File: config.mk
export PLATFORM = asap7
export DESIGN_NAME = periph_bus
export DESIGN_NICKNAME = d
export VERILOG_FILES = /design/src/rtl/periph_bus.sv
export SDC_FILE = /design/constraint.sdc
export NUM_CORES = 1
export LEC_CHECK = 0
export BUFFER_PORTS_ARGS = -buffer_cell BUFx2_ASAP7_75t_R
export CORE_ASPECT_RATIO = 0.6
export CORE_MARGIN = 1
export CORE_UTILIZATION = 52
export CORNER = BC
export CTS_CLUSTER_SIZE = 10
export DETAILED_ROUTE_END_ITERATION = 8
export PLACE_DENSITY = 0.83
export SLEW_MARGIN = 20
export SYNTH_ARGS = -nofsm -noshare
export SYNTH_HDL_FRONTEND = slang
export SYNTH_SLANG_ARGS = --single-unit
File: constraint.sdc
# times in ps, capacitances in fF
create_clock -name clk -period 350 [get_ports clk]
set_input_delay 70 -clock clk [delete_from_list [all_inputs] [get_ports clk]]
set_output_delay 70 -clock clk [all_outputs]
set_load 1 [all_outputs]
File: src/rtl/periph_bus.sv
`default_nettype none
// ============================================================================
//  Module      : periph_bus
//  Description : Single-outstanding request/response bridge to four simple
//                peripheral slots. Writes and reads are issued as one-cycle
//                one-hot strobes; read data is captured RD_LATENCY cycles
//                after the strobe. Slots 4..15 are unmapped and complete
//                immediately without any strobe.
//                Optional feature macro: PERIPH_BUS_ERR_EN
//                  defined   -> rsp_err flags accesses to unmapped slots
//                  undefined -> rsp_err is tied low
//  Revision    : 1.0 - initial release
// ============================================================================
module periph_bus #(
    parameter int RD_LATENCY = 1
) (
    input  logic        clk,
    input  logic        rst,
    // initiator request channel
    input  logic        req_valid,
    output logic        req_ready,
    input  logic [7:0]  req_addr,
    input  logic        req_we,
    input  logic [7:0]  req_wdata,
    // initiator response channel
    output logic        rsp_valid,
    input  logic        rsp_ready,
    output logic [7:0]  rsp_rdata,
    output logic        rsp_err,
    // peripheral side
    output logic [3:0]  p_ren,
    output logic [3:0]  p_wen,
    output logic [3:0]  p_addr,
    output logic [7:0]  p_wdata,
    input  logic [31:0] p_rdata
);

    // ------------------------------------------------------------------------
    // State encoding
    // ------------------------------------------------------------------------
    localparam logic [1:0] c_IDLE  = 2'd0;
    localparam logic [1:0] c_ISSUE = 2'd1;
    localparam logic [1:0] c_WAIT  = 2'd2;
    localparam logic [1:0] c_RESP  = 2'd3;

    // Counter value reached in the final WAIT cycle
    localparam logic [2:0] c_WAIT_LAST = 3'(RD_LATENCY - 1);

    // ------------------------------------------------------------------------
    // Declarations
    // ------------------------------------------------------------------------
    logic [1:0] r_state;
    logic [1:0] w_state_nxt;

    logic [1:0] r_slot;      // slot index, only meaningful when r_mapped
    logic       r_mapped;    // accepted address targets slot 0..3
    logic       r_we;
    logic [2:0] r_cnt;       // WAIT cycle counter
    logic [7:0] r_rdata;
    logic       r_err;
    logic [3:0] r_paddr;
    logic [7:0] r_pwdata;

    logic       w_accept;
    logic       w_req_mapped;
    logic       w_err_nxt;
    logic       w_wait_done;
    logic       w_rsp_hs;
    logic [3:0] w_slot_oh;
    logic [7:0] w_slot_byte;

    // ------------------------------------------------------------------------
    // Request decode
    // ------------------------------------------------------------------------
    assign w_accept     = req_valid && (r_state == c_IDLE);
    assign w_req_mapped = (req_addr[7:6] == 2'b00);
    assign w_wait_done  = (r_state == c_WAIT) && (r_cnt == c_WAIT_LAST);
    assign w_rsp_hs     = (r_state == c_RESP) && rsp_ready;
    assign w_slot_oh    = 4'b0001 << r_slot;
    assign w_slot_byte  = p_rdata[{r_slot, 3'b000} +: 8];

`ifdef PERIPH_BUS_ERR_EN
    assign w_err_nxt = ~w_req_mapped;
`else
    assign w_err_nxt = 1'b0;
`endif

    // ------------------------------------------------------------------------
    // FSM state register
    // ------------------------------------------------------------------------
    always_ff @(posedge clk) begin
        if (rst) begin
            r_state <= c_IDLE;
        end else begin
            r_state <= w_state_nxt;
        end
    end

    // ------------------------------------------------------------------------
    // FSM next-state logic
    // ------------------------------------------------------------------------
    always_comb begin
        w_state_nxt = r_state;
        case (r_state)
            c_IDLE: begin
                if (w_accept) begin
                    w_state_nxt = w_req_mapped ? c_ISSUE : c_RESP;
                end
            end
            c_ISSUE: begin
                w_state_nxt = r_we ? c_RESP : c_WAIT;
            end
            c_WAIT: begin
                if (w_wait_done) begin
                    w_state_nxt = c_RESP;
                end
            end
            c_RESP: begin
                if (w_rsp_hs) begin
                    w_state_nxt = c_IDLE;
                end
            end
            default: begin
                w_state_nxt = c_IDLE;
            end
        endcase
    end

    // ------------------------------------------------------------------------
    // FSM outputs: handshakes and one-cycle strobes derived from state
    // ------------------------------------------------------------------------
    always_comb begin
        req_ready = 1'b0;
        rsp_valid = 1'b0;
        p_ren     = 4'b0000;
        p_wen     = 4'b0000;
        case (r_state)
            c_IDLE: begin
                req_ready = 1'b1;
            end
            c_ISSUE: begin
                // ISSUE is only ever entered for mapped slots
                if (r_mapped) begin
                    if (r_we) begin
                        p_wen = w_slot_oh;
                    end else begin
                        p_ren = w_slot_oh;
                    end
                end
            end
            c_RESP: begin
                rsp_valid = 1'b1;
            end
            default: begin
                req_ready = 1'b0;
            end
        endcase
    end

    // ------------------------------------------------------------------------
    // Request capture: peripheral address/data hold their last accepted value
    // ------------------------------------------------------------------------
    always_ff @(posedge clk) begin
        if (rst) begin
            r_paddr  <= 4'h0;
            r_pwdata <= 8'h00;
            r_slot   <= 2'd0;
            r_mapped <= 1'b0;
            r_we     <= 1'b0;
        end else if (w_accept) begin
            r_paddr  <= req_addr[3:0];
            r_pwdata <= req_wdata;
            r_slot   <= req_addr[5:4];
            r_mapped <= w_req_mapped;
            r_we     <= req_we;
        end
    end

    // ------------------------------------------------------------------------
    // WAIT counter: runs only while waiting, cleared otherwise
    // ------------------------------------------------------------------------
    always_ff @(posedge clk) begin
        if (rst) begin
            r_cnt <= 3'd0;
        end else if ((r_state == c_WAIT) && !w_wait_done) begin
            r_cnt <= r_cnt + 3'd1;
        end else begin
            r_cnt <= 3'd0;
        end
    end

    // ------------------------------------------------------------------------
    // Response data/error: zeroed on accept, read byte captured at WAIT end,
    // otherwise held so the response stays stable under backpressure
    // ------------------------------------------------------------------------
    always_ff @(posedge clk) begin
        if (rst) begin
            r_rdata <= 8'h00;
            r_err   <= 1'b0;
        end else if (w_accept) begin
            r_rdata <= 8'h00;
            r_err   <= w_err_nxt;
        end else if (w_wait_done) begin
            r_rdata <= w_slot_byte;
        end
    end

    assign rsp_rdata = r_rdata;
    assign rsp_err   = r_err;
    assign p_addr    = r_paddr;
    assign p_wdata   = r_pwdata;

endmodule
`default_nettype wire

-- Yosys cells after proc, flatten, opt, wreduce, memory -nomap -nowiden
Cells that the tools add are included.
- $add $sub $neg: 1
- eq/ne operators: 6
- shift-type cells: 2
- mux-type cells: 14
- bitwise gates (word level): 1
- reductions and logical operators: 11
- operators by type and width (operator ; number):
    $shiftx 32x6->8 ; 1
    $mux 4 ; 6
    $mux 2 ; 4
    $pmux 2 s4 ; 1
    $ne 2x2->1 const B ; 3
    $eq 2x2->1 const B ; 2
    $logic_and 1x1->1 ; 4
    $logic_not 2->1 ; 2
    $reduce_or 2->1 ; 2
    $shl 1x2->4 const A ; 1
    $add 3x1->3 const B ; 1
    $logic_not 3->1 ; 1
    $mux 1 ; 3
    $reduce_and 3->1 ; 1
    $eq 2x1->1 const B ; 1
    $logic_not 1->1 ; 1
    $not 1->1 ; 1
- register bits after elaboration: 29
- bits of input ports: 53
- output and inout bits: 31
- word-level logic and storage cells: 43

-- Longest topological paths before layout
Gate-level depths: netlist (run 1).
- depth in word-level cells: 6
- depth in mapped cells: 6
- mapped depth without buffers: 4

-- Least setup slack after synthesis (run 1)
OpenSTA, ideal clock, no wires.
- kind: reg2out
- from: register r_state[0]
- to: output port p_ren[0]
- arrival: 118.4 ps
- required time: 280.0 ps
- slack: 161.6 ps
- cell stages (with the launch flop): 4
- buffers on the path: 0
- cells stage by stage: DFFHQNx1 -> INVx1 -> AND4x2 -> AND3x1
- longest elaborated chain between the ends: 2
- RTL lines (item ; line ; text):
    from (decl) ; 52 ; logic [1:0] r_state;
    from (signal assigned) ; 93 ; r_state <= c_IDLE;
    from (signal assigned) ; 95 ; r_state <= w_state_nxt;
    $eq 2x1->1 ; 137 ; case (r_state)
    $mux 4 ; 137 ;
    to (decl) ; 31 ; output logic [3:0] p_ren,
No other way between the ends.

-- Worst setup path after layout (run 1)
- from: register r_slot[0]
- to: output port p_ren[1]
- longest elaborated chain between the ends: 4
- RTL lines (item ; line ; text):
    from (decl) ; 55 ; logic [1:0] r_slot;
    from (signal assigned) ; 173 ; r_slot <= req_addr[5:4];
    $shl 1x2->4 ; 79 ; assign w_slot_oh = 4'b0001 << r_slot;
    $mux 4 ; 144 ; if (r_we) begin
    $mux 4 ; 143 ; if (r_mapped) begin
    $mux 4 ; 137 ;
No other way between the ends.

==> run_results.csv, run 1 <==
group,metric,value,unit
floorplan,start_util,55.9,%
synthesis,synth_seq_cells,29,
global_routing,grt.busiest_layer,"M2",
floorplan,io_pins,84,
power,p_leak,0.0180,uW
global_routing,grt_use_m3,12.7,%
cells_and_area,area_growth,26.3,%
synthesis,syn_inst,192,
route,dr.pass1.iters,3,
cts,clockRootBuffer,"BUFx2",
cts,cts_resized,0,
worst_setup_path,cp.arrival,203,ps
power,ir_drop,3.40,mV
global_routing,grt_pass1_vias,1810,
cts,path_clk_slew,19,ps
cells_and_area,final_area,29.5,um^2
cts,insertion_delay,36,ps
global_routing,gr-usage-m2,19.7,%
cells_and_area,stdcell_count,304,
floorplan,die_w,10.6,um
job,drv_cap,0,
timing,tns,0,ps
timing,final_hold_viol_count,0,
route,via_per_inst,6.48,
cells_and_area,register_area,8.46,um^2
timing,min_period,273,ps
power,power_switching,98.3,uW
cells_and_area,fillCellCount,228,
cells_and_area,final_common_cell,"BUFx2",
synthesis,yosysUniqueCellTypes,26,
global_routing,gr-usage-m4,4.80,%
floorplan,dieHeight,7.19,um
power,clkPwrFrac,21.3,%
route,wl_per_cell,1.68,um
worst_setup_path,worst-path-max-fanout,29,
synthesis,yosys_warnings,1,
outcome,status,"finished clean",
worst_setup_path,setup.worst_path.end_class,"primary output",
cells_and_area,nets,321,
floorplan,num_rows,18,
cells_and_area,layout_common_cells,"BUFx2, INVx1, DFFHQNx1",
worst_setup_path,cp-start-kind,"flop",
global_routing,grt_max_degree,30,
cts,hold_buffers,0,
cells_and_area,drive_above_1_share,53.4,%
power,seqPwrFrac,46.5,%
timing,slew_viol_final,0,
cts,cts_buffer_depth,2,
route,detail-route-antenna-nets,0,
timing,fmax,3670,MHz
placement,place_area,28.9,um^2
placement,port_buffers,82,
timing,period_share,77.9,%
placement,gp_congestion,0.521,
cts,cts_sinks,29,
cells_and_area,multi_input_comb_area,11.7,um^2
cts,cts_setup_buffers,0,
placement,pre_cts_ws,120,ps
floorplan,core,41.7,um^2
min_path,hp-class,"flop to flop",
global_routing,grt_overflow_total,0,
global_routing,grt_pass1_wl,803,um
power,pwr-share-comb,32.2,%
timing,rsz0062_at_grt,"no",
synthesis,netlist_area,23.3,um^2
synthesis,syn_nets,245,
cts,h-tree-depth,2,
global_routing,groute.usage.overall,8.46,%
placement,hpwl,423,um
cts,cts_tree,"done",
route,detail_route.wirelength,512,um
timing,tightest_slew,95.9,ps
timing,finalSetupViolCount,0,
cells_and_area,antennaDiodeCount,0,
placement,place_inst,297,
power,pwr_density_cell,11100,mW/mm^2
synthesis,synth_seq_area_share,36.3,%
timing,finalClockSkew,2.75,ps
power,swShare,29.9,%
synthesis,avgSynthCellArea,0.122,um^2
route,drt-initial-drc-count,41,
cts,cts_inserted_buffers,5,
worst_setup_path,crit_type,"flop to primary output",
route,drc,0,
worst_setup_path,required,280,ps
floorplan,fp.dieArea,76.5,um^2
power,p_int,230,uW
timing,relSlewSlack,70.0,%
timing,worst_slack,77.2,ps
route,vias,1970,
[stage by stage]
step	hold slack, ps	total power, uW	utilization [%]
finish	35.5	328	70.6
global route	36.9	338	70.6
CTS	35.6	330	70.6
detailed placement	35.3	263	69.3
global placement	35.2	262	69.3
floorplan	34.4	241	-
[cell families after synthesis]
group	count (synthesis)	share of synthesized area [%]
AO/OA/AOI/OAI	52	26.1
XOR/XNOR	2	1.38
flip-flops	29	36.3
buffers and inverters	51	13.5
AND/OR/NAND/NOR	57	22.6
other	1	0.188
[flip-flops by register name, summed over array words and instances, names as in the netlist]
| register | flops |
|---|---|
| r_cnt | 3 |
| p_addr | 4 |
| r_mapped | 1 |
| r_slot | 2 |
| r_state | 2 |
| p_wdata | 8 |
| r_we | 1 |
| rsp_rdata | 8 |
[power by group through the flow]
stage                     registers, uW  logic (uW)  clock network, uW
final                               153         106               70.0
after floorplan                     154        86.6                  0
after global placement              157         105                  0
after detailed placement            157         106                  0
after global routing                153         111               74.0
after CTS                           153         106               70.8
[layer usage]
layer | up-vias | part of all wire [%] | wire (um)
M7 | - | 0 | 0
M6 | 0 | 0 | 0
M5 | 0 | 9.4 | 48
M4 | 66 | 13 | 69
M3 | 147 | 37 | 188
M2 | 971 | 40 | 206
M1 | 786 | - | -
[final timing paths]
check	startpoint	to	slack, ps	cells after the start
hold reg to reg	rsp_rdata[0]$_SDFFE_PP0P_	rsp_rdata[0]$_SDFFE_PP0P_	36	1
setup / recovery	r_slot[0]$_SDFFE_PP0P_	p_ren[1]	77	4
hold / removal	rsp_rdata[0]$_SDFFE_PP0P_	rsp_rdata[0]$_SDFFE_PP0P_	36	1
setup reg to reg	r_slot[1]$_SDFFE_PP0P_	rsp_rdata[5]$_SDFFE_PP0P_	154	4
[layout make-up]
cell class,instances,area share [%]
Multi-Input combinational cell,111,39.6
Sequential cell,29,28.7
Timing Repair Buffer,83,20.6
Inverter,37,5.49
Tap cell,36,3.56
Clock buffer,7,1.88
Tie cell,1,0.148
[critical path, stage by stage (launching register included)]
cell and delay [ps]:
DFFHQNx1 36, BUFx3 30, INVx1 54, AND3x1 27
BUFx2 14
[cell usage after synthesis]
cell	n	area share [%]
AND2x4	1	0.63
AND3x1	9	3.4
AND3x2	1	0.44
AND4x1	1	0.44
AND4x2	1	0.50
AND5x1	2	1.0
AO21x1	8	3.0
AO221x1	1	0.63
AOI21x1	1	0.50
BUFx12f	1	1.1
BUFx2	7	2.2
BUFx3	2	0.75
BUFx6f	4	2.5
DFFHQNx1	29	36
INVx1	37	6.9
NAND2x1	10	3.8
NOR2x1	3	1.1
NOR3x1	1	0.69
OA211x2	24	12
OAI21x1	10	5.0
OAI22x1	8	5.0
OR2x2	24	9.0
OR3x1	3	1.1
OR5x1	1	0.50
TIELOx1	1	0.19
XNOR2x2	2	1.4
Power figures use the tool's default switching activity.
==> run 2: changes to the inputs <==
--- a/config.mk
+++ b/config.mk
@@ -8,11 +8,11 @@
 export BUFFER_PORTS_ARGS = -buffer_cell BUFx2_ASAP7_75t_R
 export CORE_ASPECT_RATIO = 0.6
 export CORE_MARGIN = 1
-export CORE_UTILIZATION = 52
+export CORE_UTILIZATION = 48
 export CORNER = BC
 export CTS_CLUSTER_SIZE = 10
 export DETAILED_ROUTE_END_ITERATION = 8
-export PLACE_DENSITY = 0.83
+export PLACE_DENSITY = 0.77
 export SLEW_MARGIN = 20
 export SYNTH_ARGS = -nofsm -noshare
 export SYNTH_HDL_FRONTEND = slang
==> constraint.sdc (replaced) <==
# times in ps, capacitances in fF
create_clock -name clk -period 280 [get_ports clk]
set_input_delay 56 -clock clk [delete_from_list [all_inputs] [get_ports clk]]
set_output_delay 56 -clock clk [all_outputs]
set_load 1 [all_outputs]
==> run 2 against run 1 <==
Routed wire length shrank 3.5%; combinational power is 25% higher; power increased by 35%; first-iteration DRC count rose to 2.6 times the previous value; sequential power up 24%; worst setup slack got worse by 38 ps; via count decreased by 3.7%; register-to-register slack worse by 69 ps; highest routed layer unchanged.
==> run_results.csv, run 2 (same netlist as run 1, synthesis figures left out) <==
group,metric,value,unit
cells_and_area,area_growth,27.7,%
route,drc,0,
cts,cts_sinks,29,
cts,h-tree-depth,2,
floorplan,io_pins,84,
outcome,status,"finished clean",
min_path,hp-class,"primary input to flop",
floorplan,dieHeight,7.40,um
placement,hpwl,398,um
timing,min_period,241,ps
cells_and_area,register_area,8.46,um^2
floorplan,num_rows,19,
global_routing,grt_pass1_vias,1884,
cells_and_area,final_common_cell,"BUFx2",
power,pwr_density_cell,14800,mW/mm^2
cells_and_area,layout_common_cells,"BUFx2, INVx1, DFFHQNx1",
worst_setup_path,path_buf_inv,2,
worst_setup_path,r2r_start,"r_slot[1]$_SDFFE_PP0P_",
floorplan,core,46.0,um^2
cells_and_area,drive_above_1_share,53.5,%
power,seqPwrFrac,43.1,%
power,ir_drop,5.03,mV
cells_and_area,final_core_util,64.8,%
global_routing,grt_pass1_wl,800,um
power,swShare,28.8,%
worst_setup_path,worst-path-max-fanout,13,
cts,hold_buffers,0,
cells_and_area,antennaDiodeCount,0,
floorplan,die_w,11,um
route,via_per_inst,6.18,
cts,cts_buffer_depth,2,
worst_setup_path,r2r_cells,4,
placement,gp_congestion,0.537,
cells_and_area,nets,321,
worst_setup_path,required,224,ps
cts,path_clk_slew,20,ps
cts,cts_setup_buffers,0,
route,detail-route-antenna-nets,0,
placement,place_inst,299,
route,wl_per_cell,1.61,um
cells_and_area,final_area,29.8,um^2
worst_setup_path,cpPeakStageDelay,64,ps
route,vias,1897,
timing,period_share,86.1,%
power,power_switching,127,uW
worst_setup_path,cp-start-kind,"flop",
timing,slew_viol_final,0,
worst_setup_path,cp_slowest_cell,"DFFHQNx1",
cells_and_area,multi_input_comb_area,11.7,um^2
worst_setup_path,setup.worst_path.end_class,"primary output",
worst_setup_path,cp.arrival,185,ps
power,clkPwrFrac,27.1,%
timing,tightest_slew,96.6,ps
cells_and_area,stdcell_count,307,
placement,port_buffers,82,
global_routing,groute.usage.overall,7.85,%
timing,fmax,4150,MHz
floorplan,start_util,50.7,%
global_routing,grt_overflow_total,0,
worst_setup_path,crit_type,"flop to primary output",
min_path,hold_path_startpoint,"rst",
route,detail_route.wirelength,494,um
worst_setup_path,worst_path_dominant_cell_family,"flip-flops",
worst_setup_path,regToRegSetupSlack,85,ps
power,p_int,315,uW
timing,timing.hold.ws,29.8,ps
job,drv_cap,0,
min_path,hold_end,"r_state[0]$_SDFFE_PP0P_",
cts,clockRootBuffer,"BUFx2",
global_routing,grt_max_degree,29,
cells_and_area,fillCellCount,274,
timing,final_hold_viol_count,0,
cts,cts_tree,"done",
timing,finalClockSkew,2.72,ps
timing,rsz0062_at_grt,"no",
worst_setup_path,r2r_end,"rsp_rdata[1]$_SDFFE_PP0P_",
timing,tns,0,ps
cts,cts_inserted_buffers,5,
route,drt-initial-drc-count,107,
timing,finalSetupViolCount,0,
cts,cts_resized,0,
route,dr.pass1.iters,4,
power,p_leak,0.0183,uW
power,pwr-share-comb,29.9,%
placement,place_area,29.0,um^2
floorplan,fp.dieArea,81.4,um^2
timing,relSlewSlack,69.8,%
cts,insertion_delay,37,ps
worst_setup_path,worstPathCellList,"INVx1 > AND3x1 > BUFx2",
min_path,hold_depth,2,
## run 2: how the worst max path moves through the flow
stage	startpoint	end	slack, ps	cells after the start
2_1_floorplan	r_state[0]$_SDFFE_PP0P_	p_ren[0]	106	3
3_3_place_gp	r_slot[1]$_SDFFE_PP0P_	p_wen[3]	83	3
3_5_place_dp	r_slot[1]$_SDFFE_PP0P_	p_wen[3]	82	3
4_1_cts	r_slot[1]$_SDFFE_PP0P_	p_wen[3]	40	3
5_1_grt	r_slot[1]$_SDFFE_PP0P_	p_ren[2]	32	3
6_report	r_slot[1]$_SDFFE_PP0P_	p_ren[3]	39	3
## run 2: cell type report
type | count | area share (%)
timing repair buffer | 83 | 20.4
clock buffer | 8 | 2.79
tie | 1 | 0.147
multi-input combinational | 111 | 39.2
tap | 38 | 3.72
sequential | 29 | 28.4
inverter | 37 | 5.43
## run 2: power groups by stage
stage / Sequential [uW] / Clock [uW] / Combinational (uW)
floorplan: 193 / 0 / 108
global placement: 196 / 0 / 132
detailed placement: 196 / 0 / 133
CTS: 191 / 120 / 133
global route: 191 / 126 / 139
finish: 190 / 120 / 132
## run 2: routing by layer
layer | share of wire [%] | GRT usage [%] | wire length (um)
M7 | 0 | 0 | 0
M2 | 40 | 17.2 | 198
M6 | 0 | 0 | 0
M3 | 37 | 12.0 | 183
M5 | 8.9 | 4.31 | 44
M4 | 14 | 5.69 | 67
## run 2: per-stage QoR
stage	total power [uW]	setup slack, ps
2_1_floorplan	301	106
3_3_place_gp	328	83.4
4_1_cts	444	39.8
5_1_grt	456	31.8
6_report	442	39.0
3_5_place_dp	329	82.1
## run 2: worst register-to-register path: cells and delay by family, from the launching register on
family,cells,stage delay (ps)
AOI/OAI and AO/OA,3,77
buffers and inverters,1,41
DFF,1,66
==> run 3: changes to the inputs <==
--- a/config.mk
+++ b/config.mk
@@ -13,6 +13,7 @@
 export CTS_CLUSTER_SIZE = 10
 export DETAILED_ROUTE_END_ITERATION = 8
 export PLACE_DENSITY = 0.77
+export RECOVER_POWER = 50
 export SLEW_MARGIN = 20
 export SYNTH_ARGS = -nofsm -noshare
 export SYNTH_HDL_FRONTEND = slang
==> run 3 against run 2 <==
Worst hold slack unchanged; via count unchanged; clock power about the same; power about the same; first-iteration DRC count unchanged; sequential power about the same; register-to-register slack worse by 11 ps; count of clock-buffer cells in the layout unchanged; global-route usage unchanged; final cell count unchanged; largest power group unchanged.
==> run_results.csv, run 3 (same netlist as run 1, synthesis figures left out) <==
group,metric,value,unit
outcome,status,"finished clean",
worst_setup_path,cpPeakStageDelay,64,ps
min_path,hold_path_startpoint,"rst",
cts,cts_inserted_buffers,5,
placement,place_inst,299,
worst_setup_path,worstPathCellList,"INVx1 > AND3x1 > BUFx2",
route,drc,0,
floorplan,die_w,11,um
worst_setup_path,regToRegSetupSlack,74,ps
timing,final_hold_viol_count,0,
cts,h-tree-depth,2,
timing,tns,0,ps
worst_setup_path,cp.arrival,185,ps
floorplan,fp.dieArea,81.4,um^2
placement,port_buffers,82,
cts,path_clk_slew,20,ps
timing,finalClockSkew,2.72,ps
placement,hpwl,398,um
route,dr_wl_m3,183,um
worst_setup_path,cp_slowest_cell,"DFFHQNx1",
timing,rsz0062_at_grt,"no",
cells_and_area,nets,321,
worst_setup_path,worst_path_dominant_cell_family,"flip-flops",
worst_setup_path,r2r_start,"r_state[1]$_SDFFE_PP0P_",
timing,min_period,241,ps
cts,cts_setup_buffers,0,
job,drv_cap,0,
global_routing,gr-usage-m4,5.69,%
min_path,hp-class,"primary input to flop",
route,via_per_inst,6.18,
cts,cts_resized,0,
timing,fmax,4150,MHz
power,ir_drop,5.03,mV
cts,insertion_delay,37,ps
global_routing,groute.usage.overall,7.85,%
cts,cts_sinks,29,
floorplan,io_pins,84,
cts,cts_buffer_depth,2,
worst_setup_path,r2r_cells,3,
route,detail_route.wirelength,494,um
cts,hold_buffers,0,
route,wl_m2,198,um
global_routing,grt_use_m3,12.0,%
timing,period_share,86.1,%
min_path,hold_depth,2,
floorplan,core,46.0,um^2
min_path,hold_end,"r_state[0]$_SDFFE_PP0P_",
cells_and_area,layout_common_cells,"BUFx2, INVx1, DFFHQNx1",
worst_setup_path,cp-start-kind,"flop",
global_routing,gr-usage-m2,17.2,%
route,dr.pass1.iters,4,
worst_setup_path,setup.worst_path.end_class,"primary output",
route,wl_m4,67,um
global_routing,grt_pass1_wl,800,um
worst_setup_path,worst-path-max-fanout,13,
worst_setup_path,required,224,ps
timing,relSlewSlack,68.4,%
cells_and_area,antennaDiodeCount,0,
cells_and_area,area_growth,27.7,%
cts,cts_tree,"done",
floorplan,start_util,50.7,%
cells_and_area,stdcell_count,307,
power,p_leak,0.0183,uW
cells_and_area,final_area,29.8,um^2
cells_and_area,final_common_cell,"BUFx2",
global_routing,grt_max_degree,29,
route,vias,1897,
route,detail-route-antenna-nets,0,
placement,gp_congestion,0.537,
timing,slew_viol_final,0,
global_routing,grt_overflow_total,0,
route,wl_per_cell,1.61,um
global_routing,grt_pass1_vias,1884,
worst_setup_path,r2r_end,"rsp_rdata[7]$_SDFFE_PP0P_",
timing,finalSetupViolCount,0,
global_routing,grt.busiest_layer,"M2",
worst_setup_path,path_buf_inv,2,
cts,clockRootBuffer,"BUFx2",
placement,place_area,29.0,um^2
floorplan,num_rows,19,
timing,tightest_slew,101,ps
power,pwr_density_cell,14900,mW/mm^2
worst_setup_path,crit_type,"flop to primary output",
power,power,443,uW
route,drt-initial-drc-count,107,
cells_and_area,drive_above_1_share,53.2,%
floorplan,dieHeight,7.40,um
## run 3: final cells by class
cell class              count  area (um^2)
fillers                   275         16.2
multi-input cells         111         11.7
flip-flops and latches     29         8.46
repair buffers             83         6.07
inverters                  37         1.62
well taps                  38         1.11
clock buffers               8        0.831
tie cells                   1       0.0437
## run 3: per-layer routing
metal | up-vias | share of wire (%)
M3 | 142 | 37
M7 | - | 0
M6 | 0 | 0
M2 | 910 | 40
M5 | 0 | 8.9
M4 | 58 | 14
M1 | 787 | -
## run 3: worst reg2reg max path, stage delays in order (launching register included)
cell and delay, ps:
DFFHQNx1 61, AND3x1 54, OR3x1 61, OAI22x1 20
## run 3: stage by stage
step                      setup slack [ps]  hold WS, ps  utilization (%)
final                                 39.0         29.8             64.8
after global placement                83.4         35.2             63.0
after detailed placement              82.1         35.5             63.0
after floorplan                        106         34.4                -
after global routing                  31.8         29.6             64.8
after CTS                             39.8         29.3             64.8
## run 3: worst max-delay path by stage
stage | end | slack, ps | start | cells past startpoint
after floorplan | p_ren[0] | 106 | r_state[0]$_SDFFE_PP0P_ | 3
after global placement | p_wen[3] | 83 | r_slot[1]$_SDFFE_PP0P_ | 3
after detailed placement | p_wen[3] | 82 | r_slot[1]$_SDFFE_PP0P_ | 3
after CTS | p_wen[3] | 40 | r_slot[1]$_SDFFE_PP0P_ | 3
after global routing | p_ren[2] | 32 | r_slot[1]$_SDFFE_PP0P_ | 3
final | p_ren[3] | 39 | r_slot[1]$_SDFFE_PP0P_ | 3
## run 3: report_power, final
group | total (uW) | switching [uW] | internal, uW
Clock | 120 | 54.9 | 65.0
Sequential | 190 | 11.7 | 179
Combinational | 132 | 60.7 | 71.8
Total | 443 | 127 | 315
